--- config.mk ---
export PLATFORM = ihp-sg13g2
export DESIGN_NAME = sel_merge_2_sync
export DESIGN_NICKNAME = d
export VERILOG_FILES = /design/src/rtl/sel_merge_2_sync.sv
export SDC_FILE = /design/constraint.sdc
export NUM_CORES = 1
export LEC_CHECK = 0
export BUFFER_PORTS_ARGS = -buffer_cell sg13g2_buf_4
export CORE_AREA = 20 20 83 86
export CTS_CLUSTER_SIZE = 5
export DETAILED_ROUTE_END_ITERATION = 10
export DIE_AREA = 0 0 103 106
export PLACE_DENSITY = 0.75
export SLEW_MARGIN = 5
export SYNTH_ARGS = -nofsm -noshare
export SYNTH_HDL_FRONTEND = slang
export SYNTH_SLANG_ARGS = --single-unit
export TNS_END_PERCENT = 10
--- constraint.sdc ---
create_clock -name clk -period 1.1 [get_ports clk]
set_clock_uncertainty 0.05 [all_clocks]
set_input_delay 0.11 -clock clk [delete_from_list [all_inputs] [get_ports clk]]
set_output_delay 0.11 -clock clk [all_outputs]
set_load 0.02 [all_outputs]
--- src/rtl/sel_merge_2_sync.sv ---
// Clocked two-way conditional merge for the drive/free handshake fabric.
// Collects the selected upstream drives, fires one downstream drive, and
// returns free only to the selected channels after downstream frees.
//
// Ports:
//   clk, rst           : clock, synchronous active-high reset
//   valid0, valid1     : channel participation, sampled in IDLE
//   i_drive0/1         : upstream drive pulses
//   i_freeNext         : downstream free pulse
//   o_driveNext        : one-cycle downstream drive pulse
//   o_free0/1          : one-cycle upstream free pulses
//   o_busy             : transaction in progress
//   o_err              : one-cycle protocol-violation flag
module sel_merge_2_sync #(
  parameter int unsigned FIRE_DLY = 2,
  parameter int unsigned FREE_DLY = 2
) (
  input  logic clk,
  input  logic rst,
  input  logic valid0,
  input  logic valid1,
  input  logic i_drive0,
  input  logic i_drive1,
  input  logic i_freeNext,
  output logic o_driveNext,
  output logic o_free0,
  output logic o_free1,
  output logic o_busy,
  output logic o_err
);

  typedef enum logic [2:0] {
    IDLE,
    COLLECT,
    FIRE_WAIT,
    WAIT_FREE,
    FREE_WAIT,
    RELEASE
  } state_e;

  localparam logic [3:0] FIRE_LD = 4'(FIRE_DLY);
  localparam logic [3:0] FREE_LD = 4'(FREE_DLY);

  state_e     state_q, state_d;
  logic [1:0] col_q, col_d;
  logic [1:0] sel_q, sel_d;
  logic [3:0] cnt_q, cnt_d;
  logic       drv_q, free0_q, free1_q;
  logic       busy_q, err_q;

  logic [1:0] drv, vld, acc;
  logic       go_fire, go_free;
  logic       fire, rel, err;

  assign drv = {i_drive1, i_drive0};
  assign vld = {valid1, valid0};

  always_comb begin
    state_d = state_q;
    col_d   = col_q;
    sel_d   = sel_q;
    cnt_d   = cnt_q;
    acc     = 2'b00;
    go_fire = 1'b0;
    go_free = 1'b0;
    fire    = 1'b0;
    rel     = 1'b0;
    err     = 1'b0;

    unique case (state_q)
      IDLE: begin
        acc = drv & vld;
        err = (|(drv & ~vld)) | i_freeNext;
        if (|acc) begin
          sel_d = vld;
          col_d = acc;
          if (acc == vld) begin
            go_fire = 1'b1;
          end else begin
            state_d = COLLECT;
          end
        end
      end
      COLLECT: begin
        // only selected, not-yet-collected channels count
        acc   = drv & sel_q & ~col_q;
        err   = (|(drv & ~acc)) | i_freeNext;
        col_d = col_q | acc;
        if ((col_q | acc) == sel_q) begin
          go_fire = 1'b1;
        end
      end
      FIRE_WAIT: begin
        err = (|drv) | i_freeNext;
        if (cnt_q == 4'd1) begin
          fire    = 1'b1;
          cnt_d   = 4'd0;
          state_d = WAIT_FREE;
        end else begin
          cnt_d = cnt_q - 4'd1;
        end
      end
      WAIT_FREE: begin
        err = |drv;
        if (i_freeNext) begin
          go_free = 1'b1;
        end
      end
      FREE_WAIT: begin
        err = (|drv) | i_freeNext;
        if (cnt_q == 4'd1) begin
          rel     = 1'b1;
          cnt_d   = 4'd0;
          state_d = RELEASE;
        end else begin
          cnt_d = cnt_q - 4'd1;
        end
      end
      RELEASE: begin
        err     = (|drv) | i_freeNext;
        col_d   = 2'b00;
        sel_d   = 2'b00;
        state_d = IDLE;
      end
      default: begin
        state_d = IDLE;
      end
    endcase

    // zero delay skips the wait state and pulses on the entry edge
    if (go_fire) begin
      if (FIRE_LD == 4'd0) begin
        fire    = 1'b1;
        state_d = WAIT_FREE;
      end else begin
        cnt_d   = FIRE_LD;
        state_d = FIRE_WAIT;
      end
    end

    if (go_free) begin
      if (FREE_LD == 4'd0) begin
        rel     = 1'b1;
        state_d = RELEASE;
      end else begin
        cnt_d   = FREE_LD;
        state_d = FREE_WAIT;
      end
    end
  end

  always_ff @(posedge clk) begin
    if (rst) begin
      state_q <= IDLE;
      col_q   <= 2'b00;
      sel_q   <= 2'b00;
      cnt_q   <= 4'd0;
      drv_q   <= 1'b0;
      free0_q <= 1'b0;
      free1_q <= 1'b0;
      busy_q  <= 1'b0;
      err_q   <= 1'b0;
    end else begin
      state_q <= state_d;
      col_q   <= col_d;
      sel_q   <= sel_d;
      cnt_q   <= cnt_d;
      drv_q   <= fire;
      free0_q <= rel & sel_q[0];
      free1_q <= rel & sel_q[1];
      busy_q  <= (state_d != IDLE);
      err_q   <= err;
    end
  end

  assign o_driveNext = drv_q;
  assign o_free0     = free0_q;
  assign o_free1     = free1_q;
  assign o_busy      = busy_q;
  assign o_err       = err_q;

endmodule

==> reports/qor.txt, run 1 <==
===========================================================================================
First-pass GRT wire length ...................................................      4720 um
Overall global routing resource usage ........................................        3.99%
Number of iterations in the first detailed-routing pass ......................            4
Worst Path Arrival ...........................................................      1060 ps
Number of antenna violations at the first check in global routing ............            0
Hold_ws ......................................................................      27.7 ps
Chip height ..................................................................       106 um
Max clock buf depth ..........................................................            2
Status .......................................................................    completed
Path class of the lowest-slack min-delay path ................................    in -> reg
Aggregate routed wire length .................................................      2820 um
Critical path class ..........................................................   reg -> reg
Startpoint type of the worst setup path ......................................    flip-flop
Part of the Yosys area used for sequential elements ..........................        46.6%
Initial Utilization ..........................................................        44.6%
Count of buffering cells on the critical path with inverters included ........            1
Number of maximum-capacitance violations .....................................            0
Final Setup Violations .......................................................            0
IO Port Bufs .................................................................           11
Clock latency of the later-clocked register in the worst-skew pair ...........       190 ps
Dpl cells ....................................................................          136
Num CTS Buffers ..............................................................            5
DRC errors left ..............................................................            0
Stage delay of the slowest cell on the critical path .........................       270 ps
Placer congestion estimate ...................................................        0.492
Post-synthesis instance total ................................................          105
Post-synthesis simple-gate area fraction .....................................        28.7%
Synth Area per Inst ..........................................................    16.0 um^2
Routed length per placed instance ............................................      19.6 um
Leading cell types by count after synthesis .................................. sg13g2_dfrbpq_1 (16), sg13g2_a21oi_1 (10), sg13g2_nor2_1 (10)
Pin count of the biggest net entering global routing .........................            9
Peak supply drop .............................................................      6.25 mV
Hold buffer count at CTS .....................................................            0
Post-synth top area cell ..................................................... sg13g2_dfrbpq_1
Multiplexer share of the synthesized area ....................................           0%
Overflow left after global routing ...........................................            0
Ant. Diodes ..................................................................            0
Final Hold Violating Endpoints ...............................................            0
Final Max Tran Viols .........................................................            0
H-tree depth .................................................................            2
Vias in the first global route ...............................................          802
Total die area ...............................................................   10900 um^2
Cell breakdown of the critical path .......................................... buf_8 -> xnor2_1 -> or4_1 -> xor2_1 -> nor2_1
Pins over their fanout limit .................................................            0
Unrepaired setup endpoints after global routing ..............................          yes
Req. time, crit path .........................................................      1100 ps
Setup total negative slack ...................................................         0 ps
Worst-case headroom to the max-slew limit ....................................        92.9%
Area delta synth->final ......................................................        21.9%
Maximum clock frequency ......................................................      938 MHz
Total number of clock tree sinks .............................................           16
CP max FO ....................................................................            8
Final core occ ...............................................................        54.4%
Xor/xnor cell area share of the yosys netlist ................................        5.17%
Root buffer selected by CTS .................................................. sg13g2_buf_2
Number of design-rule violations left by the first detailed-router iteration .          137
Main area contributors after synthesis ....................................... sg13g2_dfrbpq_1 (47%), sg13g2_a21oi_1 (5.4%), sg13g2_nor2b_1 (4.8%), sg13g2_nor2_1 (4.3%), sg13g2_buf_8 (4.2%)
Setup slack at placement .....................................................      44.7 ps
Count of unique library cells instantiated by Yosys ..........................           24
Warnings, synthesis ..........................................................            1
Overall die width ............................................................       103 um
Lkg Pwr ......................................................................       114 nW
Most frequently used flop master after synthesis ............................. sg13g2_dfrbpq_1
Reg clk slew, reported paths .................................................        60 ps
CTS tree .....................................................................         done
Top-count cell post-synth .................................................... sg13g2_dfrbpq_1
CP endpoint kind .............................................................    flip-flop
Total vias in the final route ................................................          804
Synthesis-stage register bit count ...........................................           16
Post-layout minimum cycle time ...............................................      1070 ps
Total Power Consumption ......................................................      1.34 mW
Crit-path leading delay family ............................................... simple AND/OR/NAND/NOR gates
Slowest cell on crit path .................................................... sg13g2_or4_1
Mapped cell area .............................................................    1680 um^2
Area share of the largest cell type after synthesis ..........................        46.6%
Layout cell share with drive strength beyond 1 ...............................        18.1%
Count of pins on the block boundary ..........................................           12
Floorplan core area ..........................................................    3770 um^2
Num rows .....................................................................           16
Period utilisation layout ....................................................        96.9%
Worst slew pin tran ..........................................................       179 ps
Final cell count without fillers .............................................          144
# Taps .......................................................................            0
PD cells .....................................................................  652 nW/um^2
Post-synthesis compound-gate area fraction ...................................        12.9%
Final Net Count ..............................................................          153
Post-layout worst setup margin ...............................................      33.9 ps
Placed inst area .............................................................    1960 um^2
Post-route standard cell area excluding fillers ..............................    2050 um^2
Main combinational cell family by area after synthesis ....................... simple AND/OR/NAND/NOR gates
Final HPWL DP ................................................................      2210 um
Post-route antenna net violation count .......................................            0
Vias/cell ....................................................................         5.58
===========================================================================================
-- placed cells by master, fill, tap and decap left out, types with 5 or more instances in the layout --
cell type / instances
sg13g2_a21oi_1: 10
sg13g2_a22oi_1: 5
sg13g2_and2_1: 5
sg13g2_buf_1: 11
sg13g2_buf_2: 5
sg13g2_buf_4: 11
sg13g2_dfrbpq_1: 12
sg13g2_inv_1: 5
sg13g2_nand2_1: 7
sg13g2_nor2_1: 9
sg13g2_nor2b_1: 7
sg13g2_nor3_1: 5
sg13g2_o21ai_1: 5
sg13g2_tiehi: 16
-- flip-flops by register name, indices dropped and copies added (netlist names) --
register and cells:
o_err 1, col_q 2, state_q 3, o_free0 1
cnt_q 4, sel_q 2, o_busy 1, o_driveNext 1
o_free1 1
-- layer usage --
metal	global-route usage [%]	routed length, um	vias to the layer above	share of wire [%]
Metal5	0	0	-	0
Metal4	0.0920	68	0	2.4
Metal3	5.63	1160	24	41
Metal2	11.1	1600	338	57
Metal1	-	-	442	-
-- where the power goes --
part	internal [mW]	switching (mW)	total, mW
clock	0.0897	0.122	0.212
combinational	0.114	0.114	0.228
sequential	0.859	0.0388	0.898
total	1.06	0.274	1.34
-- cell type report --
class,instances,area (um^2)
Clock buffer,5,45.4
Multi-Input combinational cell,79,809
Tie cell,16,116
Timing Repair Buffer,23,263
Inverter,5,27.2
Fill cell,229,1720
Sequential cell,16,791
-- worst paths after layout --
kind              startpoint       end  slack [ps]  depth (start not counted)
setup reg to reg  state_q[2]  cnt_q[2]          30                          5
hold reg to reg     sel_q[1]   o_free1         250                          1
setup / recovery  state_q[2]  cnt_q[2]          30                          5
hold / removal           rst  cnt_q[1]          30                          2
-- logic make-up (layout without fill, tap and decap cells) --
kind of cell	after synthesis	count (layout)
simple gates	51	51
compound gates	22	22
flops	16	16
buf+inv	9	33
xor+xnor	6	6
other cells	1	16
-- timing repair --
item,in CTS,in global routing
setup buffers,0,3
endpoints found under the setup margin,0,4
gates resized for setup,0,8
Note: power is estimated with default switching activity, not from simulation.
==> run 2, diff against run 1 <==
CELL_PAD_IN_SITES_DETAIL_PLACEMENT = 1   (was unset)
CELL_PAD_IN_SITES_GLOBAL_PLACEMENT = 1   (was unset)
CORE_AREA = unset   (was 20 20 83 86)
CORE_MARGIN = 20   (was unset)
CORE_UTILIZATION = 41   (was unset)
DIE_AREA = unset   (was 0 0 103 106)
GPL_TIMING_DRIVEN = 0   (was unset)
PLACE_DENSITY = 0.86   (was 0.75)
==> reports/qor.txt, run 2 (synthesized netlist as in run 1, its figures left out) <==
===========================================================================================
Hold buffer count at CTS .....................................................            0
Status ....................................................................... finished, violations left
Worst slew pin tran ..........................................................       267 ps
Final Net Count ..............................................................          157
Total die area ...............................................................   10800 um^2
Seq. cell area ...............................................................     787 um^2
Final HPWL DP ................................................................      2510 um
Final core occ ...............................................................        56.4%
Most common library cell in the layout ignoring fill and taps ................ sg13g2_tiehi
Total vias in the final route ................................................          836
Reg clk slew, reported paths .................................................        60 ps
Ant. Diodes ..................................................................            0
Final Max Tran Viols .........................................................            0
First-pass GRT wire length ...................................................      5760 um
Num CTS Buffers ..............................................................            5
Routed length per placed instance ............................................      23.8 um
H-tree depth .................................................................            2
Top reg by flops .............................................................        cnt_q
Area delta synth->final ......................................................        29.3%
Num rows .....................................................................           16
Post-layout worst setup margin ...............................................     -40.5 ps
Clock latency of the later-clocked register in the worst-skew pair ...........       190 ps
Total area of multi-input combinational cells ................................     791 um^2
Setup slack at placement .....................................................      -308 ps
Root buffer selected by CTS .................................................. sg13g2_buf_2
Overall die width ............................................................       104 um
Final cell count without fillers .............................................          148
Registers with the most flip-flops ........................................... cnt_q (4), state_q (3)
Violated checks .............................................................. setup timing
Critical path class ..........................................................   reg -> reg
Worst-case headroom to the max-slew limit ....................................        89.3%
Peak supply drop .............................................................      2.62 mV
Final Setup Violations .......................................................            6
Worst Path Arrival ...........................................................      1150 ps
Overflow left after global routing ...........................................            0
Chip height ..................................................................       104 um
Crit path capture ............................................................     cnt_q[0]
Placer congestion estimate ...................................................        0.478
Final Hold Violating Endpoints ...............................................            0
Unrepaired setup endpoints after global routing ..............................          yes
Vias in the first global route ...............................................          868
Max clock buf depth ..........................................................            2
Maximum clock frequency ......................................................      877 MHz
Number of antenna violations at the first check in global routing ............            0
Initial Utilization ..........................................................        43.6%
CP max FO ....................................................................            5
PD cells .....................................................................  639 nW/um^2
Post-route antenna net violation count .......................................            0
Number of cells on the worst reg-to-reg path .................................            6
Aggregate routed wire length .................................................      3520 um
Post-layout minimum cycle time ...............................................      1140 ps
Overall global routing resource usage ........................................        5.09%
Pins over their fanout limit .................................................            0
Lkg Pwr ......................................................................       102 nW
IO Port Bufs .................................................................           11
Vias/cell ....................................................................         5.65
Total number of clock tree sinks .............................................           16
Hold_ws ......................................................................      15.6 ps
Pin count of the biggest net entering global routing .........................            9
Critical R2R Launch ..........................................................     sel_q[0]
CTS tree .....................................................................         done
Req. time, crit path .........................................................      1110 ps
DRC errors left ..............................................................            0
Layout cell share with drive strength beyond 1 ...............................        18.2%
Number of iterations in the first detailed-routing pass ......................            4
Reg-to-reg critical path endpoint ............................................     cnt_q[0]
Flop2flop setup slack ........................................................       -40 ps
# Taps .......................................................................            0
Floorplan core area ..........................................................    3860 um^2
Setup total negative slack ...................................................      -150 ps
Number of design-rule violations left by the first detailed-router iteration .           71
Beginning of the critical path ...............................................     sel_q[0]
Path class of the lowest-slack min-delay path ................................    in -> reg
Commonest cells after routing, fill and taps aside ........................... sg13g2_tiehi (16), sg13g2_dfrbpq_1 (14), sg13g2_buf_4 (12)
Number of maximum-capacitance violations .....................................            0
Largest register FFs .........................................................            4
Dpl cells ....................................................................          136
Startpoint type of the worst setup path ......................................    flip-flop
Period utilisation layout ....................................................         104%
Count of pins on the block boundary ..........................................           12
Filler Cell Count ............................................................          274
CP endpoint kind .............................................................    flip-flop
===========================================================================================
run 2: changes by cell type in the layout (fill, tap and decap cells not counted), sizes merged:
cell,before,now
buf,28,32
run 2: worst max-delay path, cell delays in order, from the launching register on:
cell and delay [ps]:
sg13g2_dfrbpq_1 250, sg13g2_nor2b_1 170, sg13g2_a22oi_1 80, sg13g2_a22oi_1 160, sg13g2_nand3b_1 130, sg13g2_buf_4 100
sg13g2_nor2_1 60
run 2: per-stage QoR:
step                instance area, um^2  total power, mW
CTS                                2170             1.39
global route                       2180             1.46
floorplan                          1790             1.06
detailed placement                 1990             1.14
finish                             2180             1.39
global placement                   1950             1.12
run 2: layout make-up:
| type | count | area share [%] |
|---|---|---|
| inverters | 5 | 1.25 |
| clock buffers | 5 | 2.08 |
| tie cells | 16 | 5.33 |
| multi-input cells | 79 | 36.3 |
| plain buffers | 3 | 2.50 |
| repair buffers | 24 | 16.3 |
| flip-flops and latches | 16 | 36.2 |
run 2: what timing repair did:
| item | 4_1_cts | 5_1_grt |
|---|---|---|
| setup buffers | 8 | 0 |
| resized for setup | 14 | 1 |
| pin swaps | 4 | 1 |
| cloned | 0 | 0 |
| endpoints found under the setup margin | 12 | 11 |
run 2: power by group:
part / total (mW) / internal, mW / switching, mW
Clock: 0.221 / 0.0900 / 0.131
Sequential: 0.889 / 0.857 / 0.0316
Combinational: 0.283 / 0.147 / 0.135
run 2: how the worst min path moves through the flow:
stage                     startpoint    endpoint  cells after the start
final                            rst  state_q[2]                      2
after global routing             rst  state_q[2]                      2
after CTS                        rst  state_q[2]                      2
after detailed placement         rst  state_q[2]                      2
after global placement           rst       o_err                      2
after floorplan                  rst    cnt_q[1]                      1
run 2: layer usage:
layer   routed length [um]  up-vias  global-route usage [%]
Metal5                   0        -                       0
Metal4                  70        0                       0
Metal3                1410       12                    6.63
Metal2                2040      377                    14.9
Metal1                   -      447                       -
==> run 3, diff against run 2 <==
CORE_MARGIN = unset   (was 20)
==> reports/qor.txt, run 3 (synthesized netlist as in run 1, its figures left out) <==
===========================================================================================
Status ....................................................................... finished, violations left
Violated checks .............................................................. setup timing
Critical R2R Launch ..........................................................   state_q[2]
DRC errors left ..............................................................            0
Vias/cell ....................................................................         5.80
Routed length per placed instance ............................................      24.7 um
Total die area ...............................................................    9820 um^2
Hold_ws ......................................................................      49.8 ps
Detail Route Metal4 WL .......................................................       192 um
Aggregate routed wire length .................................................      3780 um
Initial Utilization ..........................................................        43.9%
Period utilisation layout ....................................................         105%
CTS tree .....................................................................         done
Max clock buf depth ..........................................................            2
Peak supply drop .............................................................      4.89 mV
Placer congestion estimate ...................................................        0.457
Num rows .....................................................................           16
H-tree depth .................................................................            2
Lkg Pwr ......................................................................      95.8 nW
Seq. cell area ...............................................................     789 um^2
Pins over their fanout limit .................................................            0
Post-layout worst setup margin ...............................................     -54.4 ps
Post-route antenna net violation count .......................................            0
PD cells .....................................................................  634 nW/um^2
Overflow left after global routing ...........................................            0
Number of cells on the worst reg-to-reg path .................................            8
Final Net Count ..............................................................          162
Num CTS Buffers ..............................................................            5
Number of antenna violations at the first check in global routing ............            0
Worst hold path cell count ...................................................            3
Worst Path Arrival ...........................................................      1200 ps
Top reg by flops .............................................................        cnt_q
Largest register FFs .........................................................            4
Root buffer selected by CTS .................................................. sg13g2_buf_2
Routed Metal2 length .........................................................      2130 um
Worst min-delay path endpoint ................................................     sel_q[0]
Layout cell share with drive strength beyond 1 ...............................        22.9%
Overall die width ............................................................      99.1 um
Final Hold Violating Endpoints ...............................................            0
Worst-case headroom to the max-slew limit ....................................        90.6%
Number of design-rule violations left by the first detailed-router iteration .           60
Path class of the lowest-slack min-delay path ................................    in -> reg
Req. time, crit path .........................................................      1140 ps
Hold buffer count at CTS .....................................................            0
Metal3 wire len ..............................................................      1450 um
CP max FO ....................................................................            7
Total area of multi-input combinational cells ................................     826 um^2
Filler Cell Count ............................................................          277
Source of the worst hold timing path .........................................       valid0
Flop2flop setup slack ........................................................       -50 ps
Reg clk slew, reported paths .................................................        60 ps
Vias in the first global route ...............................................          885
# Taps .......................................................................            0
IO Port Bufs .................................................................           11
First-pass GRT wire length ...................................................      5830 um
Final Setup Violations .......................................................            7
Overall global routing resource usage ........................................        5.85%
Most common library cell in the layout ignoring fill and taps ................ sg13g2_tiehi
Final Max Tran Viols .........................................................            0
Number of maximum-capacitance violations .....................................            0
Area delta synth->final ......................................................        33.1%
Pin count of the biggest net entering global routing .........................            9
Critical path class ..........................................................   reg -> reg
Reg-to-reg critical path endpoint ............................................     cnt_q[0]
Clock latency of the later-clocked register in the worst-skew pair ...........       200 ps
Chip height ..................................................................      99.1 um
Total Power Consumption ......................................................      1.42 mW
Commonest cells after routing, fill and taps aside ........................... sg13g2_tiehi (16), sg13g2_buf_1 (14), sg13g2_dfrbpq_1 (13), sg13g2_buf_4 (13), sg13g2_a21oi_1 (9)
Total number of clock tree sinks .............................................           16
Unrepaired setup endpoints after global routing ..............................          yes
Maximum clock frequency ......................................................      866 MHz
Count of pins on the block boundary ..........................................           12
Post-layout minimum cycle time ...............................................      1150 ps
Floorplan core area ..........................................................    3830 um^2
Final core occ ...............................................................        58.5%
Worst slew pin tran ..........................................................       235 ps
Number of iterations in the first detailed-routing pass ......................            4
Total vias in the final route ................................................          887
Final HPWL DP ................................................................      2440 um
Ant. Diodes ..................................................................            0
Final cell count without fillers .............................................          153
Setup total negative slack ...................................................      -284 ps
Startpoint type of the worst setup path ......................................    flip-flop
CP endpoint kind .............................................................    flip-flop
Dpl cells ....................................................................          136
Registers with the most flip-flops ........................................... cnt_q (4), state_q (3)
===========================================================================================
run 3: changes by cell type in the layout (fill, tap and decap cells not counted), sizes merged:
| cell | previous run | this run |
|---|---|---|
| buf | 32 | 37 |
run 3: stage by stage:
step | worst slack (ps) | cell area (um^2)
after CTS | -59.2 | 2150
after global placement | -173 | 1950
after detailed placement | -351 | 1990
after floorplan | 74.9 | 1790
after global routing | -133 | 2240
final | -54.4 | 2240
run 3: power breakdown:
part           internal (mW)  total [mW]  switching [mW]
sequential             0.858       0.889          0.0319
clock                 0.0900       0.229           0.139
combinational          0.152       0.302           0.150
run 3: worst max-delay path by stage:
stage                     startpoint          to  slack [ps]  cells past startpoint
final                     state_q[2]    cnt_q[0]         -50                      8
after global routing      state_q[2]    cnt_q[2]        -130                      8
after CTS                 state_q[1]    cnt_q[3]         -60                      8
after detailed placement  state_q[2]    cnt_q[0]        -350                      7
after global placement    state_q[2]    cnt_q[0]        -170                      5
after floorplan           state_q[2]  state_q[1]          70                      4
run 3: critical path: stages (launching register included):
cell and delay (ps):
sg13g2_dfrbpq_2 200, sg13g2_buf_8 80, sg13g2_buf_16 70, sg13g2_nor4_2 140, sg13g2_buf_2 120, sg13g2_a22oi_1 140
sg13g2_nand3b_1 80, sg13g2_buf_4 120, sg13g2_nor2_2 40
run 3: layout make-up:
cell class                 count  share of cell area [%]
buffer                         3                    2.43
clock buffer                   5                    2.02
inverter                       5                    1.21
multi-input combinational     79                    36.8
sequential                    16                    35.2
tie                           16                    5.18
timing repair buffer          29                    17.1
run 3: metal layers:
metal,part of all wire (%),vias to the layer above,track usage (%)
Metal1,-,457,-
Metal2,56,406,16.2
Metal3,38,24,8.09
Metal4,5.1,0,0.204
Metal5,0,-,0
run 3: timing repair:
item / CTS / global route
endpoints found under the setup margin: 12 / 12
setup buffers: 8 / 8
pin swaps: 3 / 5
gates resized for setup: 10 / 12
